**src/rtl/arithmetic_rs_if.sv**
```systemverilog
// Dispatch, result-broadcast and issue signals of the arithmetic reservation station.
// The master side dispatches instructions and broadcasts results; the slave side is the station.
interface arithmetic_rs_if #(
   parameter int XLEN     = 32,
   parameter int ROB_SIZE = 256
);
   localparam int TW = $clog2(ROB_SIZE);

   // dispatch
   logic            disp_valid;
   logic            disp_ready;
   logic            disp_additional_info;
   logic [2:0]      disp_arith_type;
   logic [TW-1:0]   disp_rob_entry;
   logic            disp_rs1_rdy;
   logic            disp_rs2_rdy;
   logic [XLEN-1:0] disp_rs1_val;
   logic [XLEN-1:0] disp_rs2_val;
   logic [TW-1:0]   disp_rs1_tag;
   logic [TW-1:0]   disp_rs2_tag;

   // common data bus
   logic            cdb_valid;
   logic [TW-1:0]   cdb_rob_entry;
   logic [XLEN-1:0] cdb_result;

   // functional-unit issue
   logic            issue_valid;
   logic            issue_additional_info;
   logic [2:0]      issue_arith_type;
   logic [TW-1:0]   issue_rob_entry;
   logic [XLEN-1:0] issue_rs1;
   logic [XLEN-1:0] issue_rs2;

   modport master (
      output disp_valid, disp_additional_info, disp_arith_type, disp_rob_entry,
             disp_rs1_rdy, disp_rs2_rdy, disp_rs1_val, disp_rs2_val,
             disp_rs1_tag, disp_rs2_tag,
             cdb_valid, cdb_rob_entry, cdb_result,
      input  disp_ready,
             issue_valid, issue_additional_info, issue_arith_type,
             issue_rob_entry, issue_rs1, issue_rs2
   );

   modport slave (
      input  disp_valid, disp_additional_info, disp_arith_type, disp_rob_entry,
             disp_rs1_rdy, disp_rs2_rdy, disp_rs1_val, disp_rs2_val,
             disp_rs1_tag, disp_rs2_tag,
             cdb_valid, cdb_rob_entry, cdb_result,
      output disp_ready,
             issue_valid, issue_additional_info, issue_arith_type,
             issue_rob_entry, issue_rs1, issue_rs2
   );
endinterface

```
**src/rtl/arithmetic_rs.sv**
```systemverilog
// Arithmetic reservation station: holds dispatched instructions until both
// operands are available (directly, by CDB wakeup or by dispatch-time bypass),
// then issues the lowest-index ready entry to the functional unit, one per cycle.
module arithmetic_rs #(
   parameter int XLEN     = 32,
   parameter int ROB_SIZE = 256,
   parameter int RS_DEPTH = 4
) (
   input  logic           clk,
   input  logic           rst,
   input  logic           flush,
   arithmetic_rs_if.slave bus
);
   localparam int TW = $clog2(ROB_SIZE);
   localparam int IW = $clog2(RS_DEPTH);

   typedef struct packed {
      logic            valid;
      logic            info;
      logic [2:0]      arith_type;
      logic [TW-1:0]   rob;
      logic            rs1_rdy;
      logic [TW-1:0]   rs1_tag;
      logic [XLEN-1:0] rs1_val;
      logic            rs2_rdy;
      logic [TW-1:0]   rs2_tag;
      logic [XLEN-1:0] rs2_val;
   } entry_t;

   // Fields that travel to the functional unit on issue.
   typedef struct packed {
      logic            info;
      logic [2:0]      arith_type;
      logic [TW-1:0]   rob;
      logic [XLEN-1:0] rs1;
      logic [XLEN-1:0] rs2;
   } pay_t;

   logic [RS_DEPTH-1:0] free_vec;
   logic [RS_DEPTH-1:0] elig_vec;
   logic [RS_DEPTH-1:0] disp_sel;
   pay_t                pay [RS_DEPTH];
   logic [IW-1:0]       iss_idx;
   logic                found_free;
   logic                found_elig;
   logic                any_free;
   logic                any_elig;
   logic                disp_ready_int;
   logic                disp_fire;
   logic                rs1_byp;
   logic                rs2_byp;
   entry_t              disp_entry;

   logic                issue_valid_reg;
   pay_t                iss_pay_reg;

   // Freedom and eligibility are judged on the registered state, so entries
   // freed or woken this cycle only count from the next cycle on.
   assign any_free       = |free_vec;
   assign any_elig       = |elig_vec;
   assign disp_ready_int = any_free & ~flush;
   assign disp_fire      = bus.disp_valid & disp_ready_int;
   assign bus.disp_ready = disp_ready_int;

   // A source still waiting at dispatch can catch a result broadcast in the same cycle.
   assign rs1_byp = ~bus.disp_rs1_rdy & bus.cdb_valid & (bus.disp_rs1_tag == bus.cdb_rob_entry);
   assign rs2_byp = ~bus.disp_rs2_rdy & bus.cdb_valid & (bus.disp_rs2_tag == bus.cdb_rob_entry);

   // Build the entry image written on dispatch, folding in the bypass.
   always_comb begin
      disp_entry            = '0;
      disp_entry.valid      = 1'b1;
      disp_entry.info       = bus.disp_additional_info;
      disp_entry.arith_type = bus.disp_arith_type;
      disp_entry.rob        = bus.disp_rob_entry;
      disp_entry.rs1_rdy    = bus.disp_rs1_rdy | rs1_byp;
      disp_entry.rs1_tag    = bus.disp_rs1_tag;
      disp_entry.rs1_val    = rs1_byp ? bus.cdb_result : bus.disp_rs1_val;
      disp_entry.rs2_rdy    = bus.disp_rs2_rdy | rs2_byp;
      disp_entry.rs2_tag    = bus.disp_rs2_tag;
      disp_entry.rs2_val    = rs2_byp ? bus.cdb_result : bus.disp_rs2_val;
   end

   // Priority encoders: lowest free slot takes the dispatch, lowest eligible slot issues.
   always_comb begin
      disp_sel   = '0;
      iss_idx    = '0;
      found_free = 1'b0;
      found_elig = 1'b0;
      for (int i = 0; i < RS_DEPTH; i++) begin
         if (free_vec[i] && !found_free) begin
            disp_sel[i] = 1'b1;
            found_free  = 1'b1;
         end
         if (elig_vec[i] && !found_elig) begin
            iss_idx    = IW'(i);
            found_elig = 1'b1;
         end
      end
   end

   genvar gi;
   generate
      for (gi = 0; gi < RS_DEPTH; gi++) begin : g_entry
         entry_t ent_reg;
         logic   iss_hit;
         logic   wake1;
         logic   wake2;

         assign iss_hit = any_elig && (iss_idx == IW'(gi));
         assign wake1   = bus.cdb_valid && ent_reg.valid && !ent_reg.rs1_rdy &&
                          (ent_reg.rs1_tag == bus.cdb_rob_entry);
         assign wake2   = bus.cdb_valid && ent_reg.valid && !ent_reg.rs2_rdy &&
                          (ent_reg.rs2_tag == bus.cdb_rob_entry);

         assign free_vec[gi] = ~ent_reg.valid;
         assign elig_vec[gi] = ent_reg.valid & ent_reg.rs1_rdy & ent_reg.rs2_rdy;
         assign pay[gi]      = '{info:       ent_reg.info,
                                 arith_type: ent_reg.arith_type,
                                 rob:        ent_reg.rob,
                                 rs1:        ent_reg.rs1_val,
                                 rs2:        ent_reg.rs2_val};

         // Entry state: flush beats everything; a free slot may be filled, an occupied one issued or woken.
         always_ff @(posedge clk or negedge rst) begin
            if (!rst) begin
               ent_reg <= '0;
            end else if (flush) begin
               ent_reg.valid <= 1'b0;
            end else if (disp_fire && disp_sel[gi]) begin
               ent_reg <= disp_entry;
            end else begin
               if (iss_hit) begin
                  ent_reg.valid <= 1'b0;
               end
               if (wake1) begin
                  ent_reg.rs1_rdy <= 1'b1;
                  ent_reg.rs1_val <= bus.cdb_result;
               end
               if (wake2) begin
                  ent_reg.rs2_rdy <= 1'b1;
                  ent_reg.rs2_val <= bus.cdb_result;
               end
            end
         end
      end
   endgenerate

   // Issue register: pulses valid for one cycle per issued entry; data holds otherwise.
   always_ff @(posedge clk or negedge rst) begin
      if (!rst) begin
         issue_valid_reg <= 1'b0;
         iss_pay_reg     <= '0;
      end else if (flush) begin
         issue_valid_reg <= 1'b0;
      end else begin
         issue_valid_reg <= any_elig;
         if (any_elig) begin
            iss_pay_reg <= pay[iss_idx];
         end
      end
   end

   assign bus.issue_valid           = issue_valid_reg;
   assign bus.issue_additional_info = iss_pay_reg.info;
   assign bus.issue_arith_type      = iss_pay_reg.arith_type;
   assign bus.issue_rob_entry       = iss_pay_reg.rob;
   assign bus.issue_rs1             = iss_pay_reg.rs1;
   assign bus.issue_rs2             = iss_pay_reg.rs2;
endmodule

```
**src/flat_wrapper.sv**
```systemverilog
// flat-port wrapper written by rule: the top's interface ports become plain ports
module arithmetic_rs_flat 
#(
   parameter int XLEN     = 32,
   parameter int ROB_SIZE = 256,
   parameter int RS_DEPTH = 4
)
  (clk, rst, flush, bus_disp_valid, bus_disp_additional_info, bus_disp_arith_type, bus_disp_rob_entry, bus_disp_rs1_rdy, bus_disp_rs2_rdy, bus_disp_rs1_val, bus_disp_rs2_val, bus_disp_rs1_tag, bus_disp_rs2_tag, bus_cdb_valid, bus_cdb_rob_entry, bus_cdb_result, bus_disp_ready, bus_issue_valid, bus_issue_additional_info, bus_issue_arith_type, bus_issue_rob_entry, bus_issue_rs1, bus_issue_rs2);
  arithmetic_rs_if #(.XLEN(XLEN), .ROB_SIZE(ROB_SIZE)) bus_i ();
  input  logic clk;
  input  logic rst;
  input  logic flush;
  input wire logic [$bits(bus_i.disp_valid)-1:0] bus_disp_valid;
  input wire logic [$bits(bus_i.disp_additional_info)-1:0] bus_disp_additional_info;
  input wire logic [$bits(bus_i.disp_arith_type)-1:0] bus_disp_arith_type;
  input wire logic [$bits(bus_i.disp_rob_entry)-1:0] bus_disp_rob_entry;
  input wire logic [$bits(bus_i.disp_rs1_rdy)-1:0] bus_disp_rs1_rdy;
  input wire logic [$bits(bus_i.disp_rs2_rdy)-1:0] bus_disp_rs2_rdy;
  input wire logic [$bits(bus_i.disp_rs1_val)-1:0] bus_disp_rs1_val;
  input wire logic [$bits(bus_i.disp_rs2_val)-1:0] bus_disp_rs2_val;
  input wire logic [$bits(bus_i.disp_rs1_tag)-1:0] bus_disp_rs1_tag;
  input wire logic [$bits(bus_i.disp_rs2_tag)-1:0] bus_disp_rs2_tag;
  input wire logic [$bits(bus_i.cdb_valid)-1:0] bus_cdb_valid;
  input wire logic [$bits(bus_i.cdb_rob_entry)-1:0] bus_cdb_rob_entry;
  input wire logic [$bits(bus_i.cdb_result)-1:0] bus_cdb_result;
  output wire logic [$bits(bus_i.disp_ready)-1:0] bus_disp_ready;
  output wire logic [$bits(bus_i.issue_valid)-1:0] bus_issue_valid;
  output wire logic [$bits(bus_i.issue_additional_info)-1:0] bus_issue_additional_info;
  output wire logic [$bits(bus_i.issue_arith_type)-1:0] bus_issue_arith_type;
  output wire logic [$bits(bus_i.issue_rob_entry)-1:0] bus_issue_rob_entry;
  output wire logic [$bits(bus_i.issue_rs1)-1:0] bus_issue_rs1;
  output wire logic [$bits(bus_i.issue_rs2)-1:0] bus_issue_rs2;
  assign bus_i.disp_valid = bus_disp_valid;
  assign bus_i.disp_additional_info = bus_disp_additional_info;
  assign bus_i.disp_arith_type = bus_disp_arith_type;
  assign bus_i.disp_rob_entry = bus_disp_rob_entry;
  assign bus_i.disp_rs1_rdy = bus_disp_rs1_rdy;
  assign bus_i.disp_rs2_rdy = bus_disp_rs2_rdy;
  assign bus_i.disp_rs1_val = bus_disp_rs1_val;
  assign bus_i.disp_rs2_val = bus_disp_rs2_val;
  assign bus_i.disp_rs1_tag = bus_disp_rs1_tag;
  assign bus_i.disp_rs2_tag = bus_disp_rs2_tag;
  assign bus_i.cdb_valid = bus_cdb_valid;
  assign bus_i.cdb_rob_entry = bus_cdb_rob_entry;
  assign bus_i.cdb_result = bus_cdb_result;
  assign bus_disp_ready = bus_i.disp_ready;
  assign bus_issue_valid = bus_i.issue_valid;
  assign bus_issue_additional_info = bus_i.issue_additional_info;
  assign bus_issue_arith_type = bus_i.issue_arith_type;
  assign bus_issue_rob_entry = bus_i.issue_rob_entry;
  assign bus_issue_rs1 = bus_i.issue_rs1;
  assign bus_issue_rs2 = bus_i.issue_rs2;
  arithmetic_rs #(.XLEN(XLEN), .ROB_SIZE(ROB_SIZE), .RS_DEPTH(RS_DEPTH)) u_core (.clk(clk), .rst(rst), .flush(flush), .bus(bus_i));
endmodule
```
**config.mk**
```make
export PLATFORM = ihp-sg13g2
export DESIGN_NAME = arithmetic_rs_flat
export DESIGN_NICKNAME = d
export VERILOG_FILES = /design/src/rtl/arithmetic_rs_if.sv /design/src/rtl/arithmetic_rs.sv /design/src/flat_wrapper.sv
export SDC_FILE = /design/constraint.sdc
export NUM_CORES = 1
export LEC_CHECK = 0
export BUFFER_PORTS_ARGS = -buffer_cell sg13g2_buf_2
export CORE_AREA = 25 25 328 331
export DETAILED_ROUTE_END_ITERATION = 8
export DIE_AREA = 0 0 353 356
export GPL_TIMING_DRIVEN = 0
export PLACE_DENSITY = 0.66
export SLEW_MARGIN = 20
export SYNTH_ARGS = -nofsm -noshare
export SYNTH_HDL_FRONTEND = slang
export SYNTH_SLANG_ARGS = --single-unit
export TNS_END_PERCENT = 20
```
**constraint.sdc**
```tcl
create_clock -name clk -period 3.4 [get_ports clk]
set_clock_uncertainty 0.1 [all_clocks]
set_input_delay 0.68 -clock clk [delete_from_list [all_inputs] [get_ports clk]]
set_output_delay 0.68 -clock clk [all_outputs]
set_load 0.03 [all_outputs]
```
==> results of run 1 <==
==> layout make-up <==
type                    instances  area share
flip-flops and latches        457       0.450
plain buffers                 198      0.0682
clock buffers                  82      0.0747
clock inverters                 1    0.000109
repair buffers                407      0.0663
multi-input cells            1236       0.318
inverters                     197      0.0226
==> layout by cell type, fill, tap and decap left out, types with 2 or more instances in the layout <==
cell	instances
sg13g2_a21oi_1	39
sg13g2_mux2_1	393
sg13g2_inv_1	168
sg13g2_buf_8	60
sg13g2_nand3b_1	2
sg13g2_nor4_1	7
sg13g2_or3_1	2
sg13g2_buf_1	230
sg13g2_buf_2	250
sg13g2_nand2_1	92
sg13g2_or4_1	2
sg13g2_a22oi_1	76
sg13g2_a221oi_1	160
sg13g2_nor2b_1	5
sg13g2_buf_4	52
sg13g2_nand3_1	44
sg13g2_nand2b_1	5
sg13g2_xor2_1	48
sg13g2_nor3_1	11
sg13g2_o21ai_1	122
sg13g2_dfrbpq_1	457
sg13g2_nand4_1	8
sg13g2_and2_1	4
sg13g2_buf_16	95
sg13g2_nor2_1	172
sg13g2_nor2b_2	2
sg13g2_nor4_2	2
sg13g2_inv_2	30
sg13g2_a21o_1	2
sg13g2_xnor2_1	32
==> cell usage after synthesis (all sizes together), types with 2 or more instances <==
| cell type | n | area, µm² |
|---|---|---|
| a21o | 2 | 25.4 |
| a21oi | 39 | 354 |
| a221oi | 160 | 2320 |
| a22oi | 76 | 824 |
| and2 | 4 | 36.3 |
| buf | 198 | 3400 |
| dfrbpq | 457 | 22400 |
| inv | 197 | 1130 |
| mux2 | 393 | 7130 |
| nand2 | 93 | 679 |
| nand2b | 6 | 59.9 |
| nand3 | 44 | 399 |
| nand3b | 2 | 25.4 |
| nand4 | 8 | 87.1 |
| nor2 | 173 | 1260 |
| nor2b | 7 | 70.8 |
| nor3 | 11 | 99.8 |
| nor4 | 9 | 120 |
| o21ai | 122 | 1110 |
| or3 | 2 | 25.4 |
| or4 | 3 | 45.4 |
| xnor2 | 32 | 464 |
| xor2 | 48 | 697 |
==> layer usage <==
layer   GRT usage  up-vias  share of wire  wire, µm
Metal3      0.195      666           0.48     53300
Metal4    0.00411       27          0.043      4780
Metal1          -     8701              -         -
Metal2      0.255     8790           0.47     52000
Metal5   0.000510        -         0.0033       361
==> through the flow <==
stage / TNS [ns] / util
after floorplan: 0 / -
after global placement: -1394.64 / 0.487
after detailed placement: 0 / 0.504
after CTS: 0 / 0.545
after global routing: 0 / 0.545
final: 0 / 0.545
==> worst paths after layout <==
kind	from	endpoint	slack [ns]	cells past startpoint
worst max register to register	u_core.g_entry[1].ent_reg[94]	u_core.bus.issue_rs2[26]	1.06	13
max in group asynchronous	rst	u_core.g_entry[1].ent_reg[12]	1.31	6
min in group asynchronous	rst	u_core.g_entry[3].ent_reg[65]	1.04	3
worst max-delay path	bus_cdb_rob_entry[7]	u_core.g_entry[1].ent_reg[60]	0.87	12
worst min-delay path	u_core.g_entry[3].ent_reg[65]	u_core.g_entry[3].ent_reg[65]	0.20	2
worst min register to register	u_core.g_entry[3].ent_reg[65]	u_core.g_entry[3].ent_reg[65]	0.20	2
==> worst max-delay path, stage by stage <==
cell	delay, ns
sg13g2_buf_16	0.05
sg13g2_buf_1	0.27
sg13g2_xor2_1	0.14
sg13g2_nor4_1	0.22
sg13g2_nand3_1	0.19
sg13g2_buf_4	0.13
sg13g2_nand2_1	0.04
sg13g2_buf_4	0.15
sg13g2_buf_8	0.11
sg13g2_buf_1	0.29
sg13g2_mux2_1	0.24
sg13g2_mux2_1	0.12
==> power breakdown <==
part	switching [W]	internal, W
combinational	0.00134	0.00124
sequential	0.000512	0.00894
clock	0.00171	0.00350
==> kinds of logic after synthesis <==
kind of cell,synth area share
DFF,0.524
xor gates and xnor gates,0.0272
and+or+nand+nor,0.0685
muxes,0.167
AOI/OAI and AO/OA,0.108
buffers and inverters,0.106
==> results by stage, run 1 <==
Synth:
- In this run, synthesis produced a sequential element count of ~460.
- The warning count from the yosys run is 1.
- The mapped netlist covers roughly 0.043 mm².
- The part of the Yosys area used for sequential elements is 0.524.
- The number of nets in the synthesized netlist is 2,227.
- The synthesized instance count is between 2,000 and 2,500.
- The synthesized area per cell is about 20 µm².
- The most used flip-flop cell after synthesis is sg13g2_dfrbpq_1.
- The count of distinct cell types in the synthesized netlist is 36.

Timing:
- The final-report hold violation count is 0.
- The worst path meets setup with slightly below 0.9 ns of slack.
- For the pin with the worst max-slew slack, the measured transition is between 0.4 and 0.5 ns.
- The worst relative slew slack is 0.823.
- The number of pins with negative max-slew slack in the final report is 0.
- Setup repair after global routing left no endpoint under its margin.
- Timing would allow up to just under 400 MHz.
- Setup violations remaining at the end of the flow were counted as 0.
- Dividing the final minimum period by the clock period gives 0.744.
- Across all hold checks on the routed design, the worst slack comes to a little under 0.2 ns.
- The number of max-fanout violations in the final report is 1.
- The worst path in the final design needs a cycle of between 2 and 3 ns, including I/O delays and setup.

Final layout:
- The area growth from synthesis to final layout is 16.4%.
- The register with the most flip-flops in the layout has between 300 and 400 of them.
- The repair_antennas step left the layout with diodes totalling 0.
- The fraction of final layout cells with drive strength greater than 1 is 0.192.
- The final layout net count is between 2,000 and 3,000.
- In the final layout, flip-flops and latches occupy around 0.022 mm².
- Excluding fillers, the count of instances in the completed layout stands at 2,578.
- The number of fill cells in the layout is roughly 4,800.
- Once layout is done, the placed cells without fillers occupy 0.0498 mm².
- Summing all multi-input logic gate instances after layout gives 0.0159 mm².

Placement:
- The pre-CTS worst setup slack is roughly 0.57 ns.
- After detailed placement, the design holds a cell count of between 2,000 and 2,500.
- The congestion estimate from routability-driven global placement came to approximately 0.51.
- Port buffering added approximately 190 buffers.
- Detailed placement finished with a half-perimeter wire length of between 80,000 and 90,000 µm.
- Summing all placed instances gives a cell area of 0.0461 mm².

Detailed routing:
- The iteration-0 DRC count of the detailed router is between 1,000 and 1,500.
- Across all layers, the routed design uses 18,184 vias.
- The remaining number of nets flagged by the antenna check after routing is 0.
- In the routed design, unresolved DRC markers number 0.
- The mean routed wirelength per cell is about 43 µm.
- The final layout contains routed wiring with a total length of roughly 110,000 µm.
- The number of optimization iterations in the first detailed-route pass is 5.
- In the routed layout, each cell is associated on average with a via count of just over 7.

Die:
- The tapcell count is 0.
- The floorplan step defined a die boundary enclosing roughly 0.13 mm².
- The initialized floorplan defines 80 standard-cell rows.
- The initial utilization of the core area, before any placement, comes to 0.468.
- The die is 356 µm tall.
- The total I/O pin count is 217.
- In this run the standard cell core region covers just over 0.09 mm².
- The die width is about 350 µm.

Clock tree:
- The total of hold buffers inserted after clock tree synthesis is 0.
- The insertion delay to the later sink of the worst-skew pair is 0.33 ns.
- The clock tree root buffer cell is sg13g2_buf_16.
- The number of setup buffers added after CTS is 0.
- The number of gates resized after CTS was 0.
- TritonCTS created between 70 and 80 clock buffers.
- The level count of the clock H-tree is 4.
- The TritonCTS clock tree is done.
- The buffer levels on the longest clock path is 3.
- The clock net sink count is between 400 and 500.
- After clock tree synthesis, the clock-pin slew on the worst setup and hold paths is approximately 0.02 ns.

Power and ir drop:
- Power spread over the standard cell area amounts to 346 mW/mm².
- The reported leakage power is 3010 nW.
- VDD sags by at most 0.00726 V.
- The total power is ~0.017 W.

Setup path:
- The nature of the critical path startpoint is an input pin.
- The endpoint arrival time on the critical path is 2.64 ns.
- The capturing element type of the critical path is a flop.
- At the worst endpoint, the required time is 3.51 ns.
- The critical path class is input pin to flop.
- Of all nets on the critical path, the largest fanout is 8.

GRT:
- The largest net degree at the start of global routing is 17.
- The number of antenna violations at the first check in global routing is 0.
- The global-route wire length before repair is between 150,000 and 200,000 µm.
- For this run, the total global-route usage over all layers was measured as 0.112.
- The number of global-route vias before repair is about 19,000.
- Summed over all layers, the global routing overflow is 0.

Run:
- The reported max-cap violation count is 0.

Worst hold path:
- The path type of the worst min-delay path is flop to flop.

Run status:
- The run finished, with violations left.
- The final reports fail on fanout limit.
Power figures use the tool's default switching activity.
==> run 2: changes to the inputs <==
Settings changed: PLACE_DENSITY 0.66 to 0.68.
Clock period 3.4 ns to 2.2 ns, I/O delays scaled along.
==> run 2 against run 1 <==
Compared with the run above:
- the flow still finishes with violations (fanout limit)
- cell area barely moved
- largest power group unchanged
- clock-buffer cell count did not move
- critical path type unchanged
- cell count barely moved
- die area did not move
- global-route usage fell by 0.15 points
- sequential share of layout area barely moved
==> results by stage, run 2 (synthesis results as in run 1) <==
Run status:
- Result of the run: complete, but fails checks (unchanged).
- Violated checks: fanout limit (unchanged).

Final layout:
- The share of the core filled with cells was 0.545 (about the same).
- The final layout net count is 2,712 (was 2,711).
- Commonest cells after routing, fill and taps aside: sg13g2_dfrbpq_1, sg13g2_mux2_1, sg13g2_buf_2 (unchanged).
- The post-layout instance count excluding filler cells is 2,579 (was 2,578).
- The area growth from synthesis to final layout is 16.5% (was 16.4%).
- The fraction of final layout cells with drive strength greater than 1 is 0.199 (was 0.192).
- The number of diodes is 0 (unchanged).
- The most frequent standard cell in the layout excluding fill and tap cells is sg13g2_dfrbpq_1 (unchanged).
- The number of flip-flops under the largest register name is 380 (unchanged).

Detailed routing:
- The number of optimization iterations in the first detailed-route pass came to 5 (unchanged).
- The number of design rule violations left after detail routing is 0 (unchanged).
- The routed wire length is 109,000 µm (was 110,000 µm).
- The total via count after detailed routing is 17,915 (was 18,184).
- The sum of Metal4 wire segment lengths after detailed routing was 4840 µm (was 4780 µm).
- The iteration-0 DRC count of the detailed router is 1,298 (was 1,214).
- The mean routed wirelength per cell came to 42.2 µm (was 42.8 µm).
- The per-cell via count in the routed design is 6.95 (was 7.05).
- The routed length on Metal3 came to 54,300 µm (was 53,300 µm).
- The remaining number of nets flagged by the antenna check after routing is 0 (unchanged).
- The Metal2 wire length is 49,300 µm (was 52,000 µm).

Setup path:
- The nature of the critical path startpoint is an input pin (unchanged).
- The first element of the critical path was bus_cdb_rob_entry[5] (was bus_cdb_rob_entry[7]).
- The number of cells on the worst reg-to-reg path is 13 (unchanged).
- The capturing point of the worst reg2reg path is u_core.bus.issue_rs2[25] (was u_core.bus.issue_rs2[26]).
- The start of the worst register-to-register path was u_core.g_entry[0].ent_reg[94] (was u_core.g_entry[1].ent_reg[94]).
- The maximum fanout encountered on the critical timing path is 8 (unchanged).
- The slack of the worst reg-to-reg path was 0.14 ns (was 1.06 ns).
- The endpoint required time on the critical path is 2.30 ns (was 3.51 ns).
- The critical path class is input pin to flop (unchanged).
- The capturing element type of the critical path is a flop (unchanged).
- The endpoint arrival time on the critical path is 2.29 ns (was 2.64 ns).

Timing:
- The final-report hold violation count came to 0 (unchanged).
- Unrepaired setup endpoints after global routing: no (unchanged).
- The worst relative slew slack is 0.841 (was 0.823).
- The number of pins with negative max-slew slack in the final report came to 0 (unchanged).
- Derived from the worst setup path, the maximum achievable clock frequency is between 400 and 500 MHz.
- The number of max-fanout violations in the final report is 1 (unchanged).
- The post-route setup TNS came to 0 ns (unchanged).
- The ratio of final minimum period to clock period is 0.993.
- The final setup violation count is 0 (unchanged).
- The transition time at the pin with the least slew margin is 0.399 ns (was 0.445 ns).
- The worst hold-check slack was 0.195 ns (was 0.197 ns).
- The final period demand of the worst path is approximately 2.2 ns.

Worst hold path:
- The worst hold path endpoint is u_core.g_entry[1].ent_reg[13] (was u_core.g_entry[3].ent_reg[65]).
- The source of the worst hold timing path was u_core.g_entry[1].ent_reg[13] (was u_core.g_entry[3].ent_reg[65]).
- The worst hold path cell count came to 2 (unchanged).
- The path type of the worst min-delay path is flop to flop (unchanged).

Clock tree:
- The total setup buffers inserted after CTS is 0 (unchanged).
- The number of clock buffers inserted by TritonCTS is 75 (unchanged).
- The TritonCTS clock tree is done (unchanged).
- The level count of the clock H-tree came to 4 (unchanged).
- The clock net sink count was 457 (unchanged).
- The buffer levels on the longest clock path came to 3 (unchanged).
- The clock tree root buffer cell is sg13g2_buf_16 (unchanged).
- The clock-pin slew on the worst setup and hold paths was 0.02 ns (about the same).
- The insertion delay to the later sink of the worst-skew pair was 0.33 ns (about the same).
- The total of hold buffers inserted after clock tree synthesis is 0 (unchanged).

Power and ir drop:
- The reported leakage power is 3010 nW (about the same).
- The highest ir drop seen on vdd is 0.0387 V (was 0.00726 V).
- The total power divided by cell area came to 535 mW/mm² (was 346 mW/mm²).

GRT:
- The all-layer global routing usage came to 0.111 (was 0.112).
- The number of antenna violations at the first check in global routing is 0 (unchanged).
- The global-route wire length before repair came to 156,000 µm (was 158,000 µm).
- The largest net degree at the start of global routing is 17 (unchanged).
- The remaining global-route overflow came to 0 (unchanged).
- The number of global-route vias before repair is 18,966 (was 18,851).

Run:
- The reported max-cap violation count was 0 (unchanged).

Placement:
- The final weighted congestion in routability-driven placement is 0.534 (was 0.514).
- The number of placed instances with taps included is 2,496 (was 2,495).
- The total of buffers placed on input and output ports is 191 (unchanged).
- The detailed placement HPWL is 84,200 µm (was 85,700 µm).

Die:
- The site row count was 80 (unchanged).
- The die width is 353 µm (unchanged).
- The starting utilization of the core area is 0.468 (unchanged).
- The total I/O pin count is 217 (unchanged).
- The tapcell count is 0 (unchanged).
- The height of the die is 356 µm (unchanged).
- The full die area came to 0.126 mm² (unchanged).
- The core footprint is 0.0914 mm² (unchanged).
==> run 2: changes by cell type in the layout (fill, tap and decap cells not counted), sizes merged <==
| cell | change |
|---|---|
| buf | +1 |
==> run 2: how the worst max path moves through the flow <==
stage | end
global placement | u_core.g_entry[0].ent_reg[45]
CTS | u_core.g_entry[1].ent_reg[71]
detailed placement | u_core.g_entry[0].ent_reg[62]
global route | u_core.g_entry[1].ent_reg[52]
floorplan | u_core.g_entry[1].ent_reg[42]
finish | u_core.g_entry[0].ent_reg[70]
==> run 2: what timing repair did <==
| item | CTS | global route |
|---|---|---|
| endpoints found under the setup margin | 23 | 59 |
| gates resized for setup | 6 | 13 |
| pin swaps | 0 | 0 |
==> run 2: per-layer routing <==
metal,vias up,global-route usage,share of wire
Metal5,-,0,0.0029
Metal4,34,0.00368,0.044
Metal3,604,0.201,0.50
Metal2,8601,0.242,0.45
Metal1,8676,-,-
==> run 2: metrics by stage <==
step	total power (W)	cell area [µm²]	worst slack, ns
floorplan	0.0170	42800	0.541
global placement	0.0187	44500	-4.12
detailed placement	0.0187	46100	-0.394
CTS	0.0267	49800	0.00933
global route	0.0275	49800	0.00242
finish	0.0267	49800	0.0150
==> run 2: power breakdown <==
group | switching (W) | internal [W] | total, W
clock | 0.00264 | 0.00541 | 0.00806
combinational | 0.00205 | 0.00191 | 0.00396
sequential | 0.000825 | 0.0138 | 0.0146
==> run 2: layout make-up <==
class / instances / area (µm²)
inverters: 197 / 1130
flip-flops and latches: 457 / 22400
clock buffers: 82 / 3720
plain buffers: 198 / 3400
repair buffers: 408 / 3340
fillers: 4741 / 41600
multi-input cells: 1236 / 15900
clock inverters: 1 / 5.44
==> run 2: worst max-delay path: stages <==
cell and delay [ns]:
sg13g2_buf_16 0.05, sg13g2_buf_1 0.25, sg13g2_xor2_1 0.13, sg13g2_nor4_1 0.34, sg13g2_nand4_1 0.21, sg13g2_a21oi_1 0.11
sg13g2_buf_2 0.19, sg13g2_buf_4 0.17, sg13g2_buf_2 0.18, sg13g2_mux2_1 0.20
==> run 3: changes to the inputs <==
Settings changed: ABC_AREA set to 1, CORE_AREA 25 25 328 331 to 25 25 357 360, DIE_AREA 0 0 353 356 to 0 0 382 385, PLACE_DENSITY 0.68 to 0.64.
Clock period 2.2 ns to 2.6 ns, I/O delays scaled along.
==> run 3 against run 2 <==
Compared with the run above:
- the run ends with fanout limit, setup timing unresolved
- critical path depth rose by 4
- cell count rose by 64%
- power fell by 9.0%
- via count rose by 59%
- critical endpoint is now u_core.g_entry[1].ent_reg[6]
- first-iteration DRC count rose by 88%
- flip-flop and latch count did not move
==> results by stage, run 3 <==
Final layout:
- The most frequent standard cell in the layout excluding fill and tap cells is sg13g2_nand2_1 (was sg13g2_dfrbpq_1).
- The number of fill cells in the layout is 6,397 (was 4,741).
- The number of flip-flops under the largest register name is 380 (unchanged).
- Commonest cells after routing, fill and taps aside: sg13g2_nand2_1, sg13g2_a21oi_1, sg13g2_dfrbpq_1 (was sg13g2_dfrbpq_1, sg13g2_mux2_1, sg13g2_buf_2).
- The fraction of final layout cells with drive strength greater than 1 is 0.182 (was 0.199).
- The post-layout instance count excluding filler cells is 4,232 (was 2,579).
- The number of diodes came to 0 (unchanged).
- The final layout net count is 4,365 (was 2,712).
- The area growth from synthesis to final layout is 15.8% (was 16.5%).

Synth:
- The number of nets produced by synthesis came to 3,738 (was 2,227).
- The synthesized instance count is 3,599 (was 2,088).
- Most frequent cells after synthesis: sg13g2_nand2_1, sg13g2_a21oi_1, sg13g2_dfrbpq_1, sg13g2_nand3_1, sg13g2_nor2_1 (was sg13g2_dfrbpq_1, sg13g2_mux2_1, sg13g2_nor2_1, sg13g2_inv_1, sg13g2_a221oi_1).
- The synthesized area per cell is 14.2 µm² (was 20.5 µm²).
- The part of the Yosys area used for sequential elements was 0.437 (was 0.524).
- The cell with the most instances after synthesis is sg13g2_nand2_1 (was sg13g2_dfrbpq_1).
- The cell area after technology mapping is 0.0512 mm² (was 0.0428 mm²).
- The area share of the largest cell type after synthesis is 0.437 (was 0.524).
- The count of distinct cell types in the synthesized netlist is 28 (was 36).
- The cell taking the most area after synthesis was sg13g2_dfrbpq_1 (unchanged).
- The warning count from the yosys run is 1 (unchanged).
- The dominant register cell in the synthesized netlist is sg13g2_dfrbpq_1 (unchanged).
- Synth area leaders: sg13g2_dfrbpq_1, sg13g2_a21oi_1, sg13g2_nand2_1 (was sg13g2_dfrbpq_1, sg13g2_mux2_1, sg13g2_a221oi_1).
- The number of synthesized register bits came to 457 (unchanged).

Clock tree:
- The clock-pin slew on the worst setup and hold paths was 0.03 ns (was 0.02 ns).
- The number of clock buffers inserted by TritonCTS is 75 (unchanged).
- The clock net sink count is 457 (unchanged).
- The TritonCTS clock tree is done (unchanged).
- The level count of the clock H-tree is 4 (unchanged).
- The buffer levels on the longest clock path came to 3 (unchanged).
- The total of hold buffers inserted after clock tree synthesis is 0 (unchanged).
- The clock tree root buffer cell was sg13g2_buf_16 (unchanged).
- The insertion delay to the later sink of the worst-skew pair is 0.34 ns (was 0.33 ns).

Setup path:
- The critical path class is flop to flop (was input pin to flop).
- The endpoint arrival time on the critical path is 2.74 ns (was 2.29 ns).
- Ordered list of cells on the worst path: buf_8 -> nand2_1 -> nor2_2 -> nor3_2 -> nand3_1 -> buf_4 -> buf_8 -> buf_1 -> buf_8 -> buf_1 -> buf_2 -> buf_2 -> a21oi_1 -> a21oi_1 (was buf_16 -> buf_1 -> xor2_1 -> nor4_1 -> nand4_1 -> a21oi_1 -> buf_2 -> buf_4 -> buf_2 -> mux2_1).
- The capturing element type of the critical path was a flop (unchanged).
- The nature of the critical path startpoint was a flop (was input pin).
- The kind of cell with the highest combined delay on the critical path is buffers and inverters (unchanged).
- The slack of the worst reg-to-reg path was -0.02 ns (was 0.14 ns).
- The number of cells on the worst reg-to-reg path is 14 (was 13).
- The endpoint required time on the critical path is 2.72 ns (was 2.30 ns).
- The maximum fanout encountered on the critical timing path is 8 (unchanged).
- The delay of the slowest cell on the worst path is 0.28 ns (was 0.34 ns).
- The capturing point of the worst reg2reg path is u_core.g_entry[1].ent_reg[6] (was u_core.bus.issue_rs2[25]).
- The most prevalent standard cell on the critical path is sg13g2_buf_8 (was sg13g2_buf_2).
- The start of the worst register-to-register path is u_core.g_entry[2].ent_reg[94] (was u_core.g_entry[0].ent_reg[94]).
- The number of buffer and inverter stages on the critical path came to 8 (was 5).
- The slowest cell on the critical path is sg13g2_nor3_2 (was sg13g2_nor4_1).

Timing:
- The ratio of final minimum period to clock period is 1.01.
- Static timing analysis puts the maximum clock frequency at about 380 MHz.
- The worst relative slew slack is 0.767 (was 0.841).
- Unrepaired setup endpoints after global routing: no (unchanged).
- The final setup violation count was 1 (was 0).
- The final period demand of the worst path is about 2.6 ns.
- The setup slack of the critical path after layout was -0.0192 ns (was 0.0150 ns).
- The number of max-fanout violations in the final report is 1 (unchanged).
- The transition time at the pin with the least slew margin came to 0.584 ns (was 0.399 ns).
- The post-route setup TNS is -0.0192 ns (was 0 ns).
- The final-report hold violation count is 0 (unchanged).
- The number of pins with negative max-slew slack in the final report was 0 (unchanged).

Power and ir drop:
- The total power divided by cell area came to 409 mW/mm² (was 535 mW/mm²).
- The reported leakage power was 3530 nW (was 3010 nW).
- The highest ir drop seen on vdd is 0.0104 V (was 0.0387 V).

GRT:
- The Metal4 usage in global routing came to 0.0142 (was 0.00368).
- The busiest layer in global routing is Metal2 (unchanged).
- The remaining global-route overflow is 0 (unchanged).
- The number of antenna violations at the first check in global routing is 0 (unchanged).
- The number of global-route vias before repair is 27,787 (was 18,966).
- The largest net degree at the start of global routing is 17 (unchanged).
- The Metal2 usage is 0.323 (was 0.242).
- The global-route wire length before repair was 239,000 µm (was 156,000 µm).
- The Metal3 track demand over resource is 0.263 (was 0.201).
- The all-layer global routing usage is 0.149 (was 0.111).

Die:
- The starting utilization of the core area is 0.465 (was 0.468).
- The tapcell count is 0 (unchanged).
- The full die area is 0.147 mm² (was 0.126 mm²).
- The die width is 382 µm (was 353 µm).
- The total I/O pin count is 217 (unchanged).
- The site row count came to 88 (was 80).
- The core footprint is 0.110 mm² (was 0.0914 mm²).
- The height of the die is 385 µm (was 356 µm).

Detailed routing:
- The sum of Metal4 wire segment lengths after detailed routing is 13,800 µm (was 4840 µm).
- The routed wire length is 173,000 µm (was 109,000 µm).
- The iteration-0 DRC count of the detailed router came to 2,437 (was 1,298).
- The Metal2 wire length came to 74,100 µm (was 49,300 µm).
- The routed length on Metal3 is 83,600 µm (was 54,300 µm).
- The mean routed wirelength per cell is 40.9 µm (was 42.2 µm).
- The per-cell via count in the routed design was 6.73 (was 6.95).
- The total via count after detailed routing is 28,490 (was 17,915).
- The number of design rule violations left after detail routing came to 0 (unchanged).
- The remaining number of nets flagged by the antenna check after routing is 0 (unchanged).
- The number of optimization iterations in the first detailed-route pass is 5 (unchanged).

Placement:
- The total of buffers placed on input and output ports was 209 (was 191).
- The detailed placement HPWL is 141,000 µm (was 84,200 µm).
- The number of placed instances with taps included is 4,149 (was 2,496).
- The final weighted congestion in routability-driven placement is 0.516 (was 0.534).

Run status:
- Result of the run: complete, but fails checks (unchanged).
- Violated checks: fanout limit, setup timing (was fanout limit).

Worst hold path:
- The path type of the worst min-delay path is flop to flop (unchanged).
- The source of the worst hold timing path is u_core.bus.issue_rs2[5] (was u_core.g_entry[1].ent_reg[13]).
- The worst hold path endpoint is u_core.bus.issue_rs2[5] (was u_core.g_entry[1].ent_reg[13]).
- The worst hold path cell count is 2 (unchanged).

Run:
- The reported max-cap violation count is 0 (unchanged).
[run 3: changes by cell type after synthesis, moves of 79 or more]
cell,delta
sg13g2_nand2b_1,+79
sg13g2_nor2_1,+198
sg13g2_mux2_1,-393
sg13g2_nand3b_1,+106
sg13g2_nand2b_2,+89
sg13g2_nand3_1,+394
sg13g2_a221oi_1,-160
sg13g2_nand2_2,+88
sg13g2_a21oi_1,+485
sg13g2_nand2_1,+524
[run 3: worst max-delay path by stage]
stage	start	end	slack, ns	cells past startpoint
global route	u_core.g_entry[0].ent_reg[94]	u_core.g_entry[0].ent_reg[23]	0.007	15
floorplan	bus_cdb_rob_entry[6]	u_core.g_entry[1].ent_reg[10]	0.97	14
global placement	rst	u_core.g_entry[3].ent_reg[85]	-4.35	1
detailed placement	u_core.g_entry[0].ent_reg[94]	u_core.bus.issue_rs2[12]	-0.19	18
finish	u_core.g_entry[2].ent_reg[94]	u_core.g_entry[1].ent_reg[6]	-0.02	14
CTS	u_core.g_entry[0].ent_reg[94]	u_core.bus.issue_rs2[11]	0.004	16
[run 3: kinds of logic after synthesis]
family | synth area share
buf+inv | 0.115
flops | 0.437
simple gates | 0.325
xor+xnor | 0.0105
compound gates | 0.113
[run 3: layout make-up]
type	instances	area (µm²)	area share
buffer	323	4580	0.0771
clock buffer	82	3720	0.0627
clock inverter	1	5.44	0.0000917
inverter	231	1310	0.0220
multi-input combinational	2588	23000	0.387
sequential	457	22400	0.377
timing repair buffer	550	4390	0.0739
[run 3: layer usage]
layer   share of wire  vias up
Metal5         0.0082        -
Metal4          0.080       93
Metal3           0.48     1481
Metal2           0.43    13553
Metal1              -    13363
[run 3: worst min-delay path, cell delays in order, from the launching register on]
cell and delay, ns:
sg13g2_dfrbpq_1 0.17, sg13g2_nand2_1 0.04, sg13g2_nand2_1 0.04
[run 3: per-stage QoR]
stage / area [µm²] / hold WS (ns) / setup slack [ns] / util / total power [W]
2_1_floorplan: 51200 / 0.166 / 0.967 / - / 0.0157
5_1_grt: 59400 / 0.178 / 0.00741 / 0.539 / 0.0250
3_5_place_dp: 55600 / 0.179 / -0.189 / 0.505 / 0.0173
6_report: 59400 / 0.187 / -0.0192 / 0.539 / 0.0243
3_3_place_gp: 53100 / 0.175 / -4.35 / 0.482 / 0.0173
4_1_cts: 59400 / 0.186 / 0.00393 / 0.539 / 0.0242
[run 3: repair_timing]
action	in CTS	in global routing
gates cloned	0	0
endpoints found under the setup margin	52	93
setup buffers	0	0
resized for setup	4	6
[run 3: power by group]
part / total [W] / switching [W] / internal [W]
Sequential: 0.0128 / 0.000631 / 0.0121
Clock: 0.00695 / 0.00236 / 0.00458
Combinational: 0.00454 / 0.00259 / 0.00195
Total: 0.0243 / 0.00559 / 0.0187
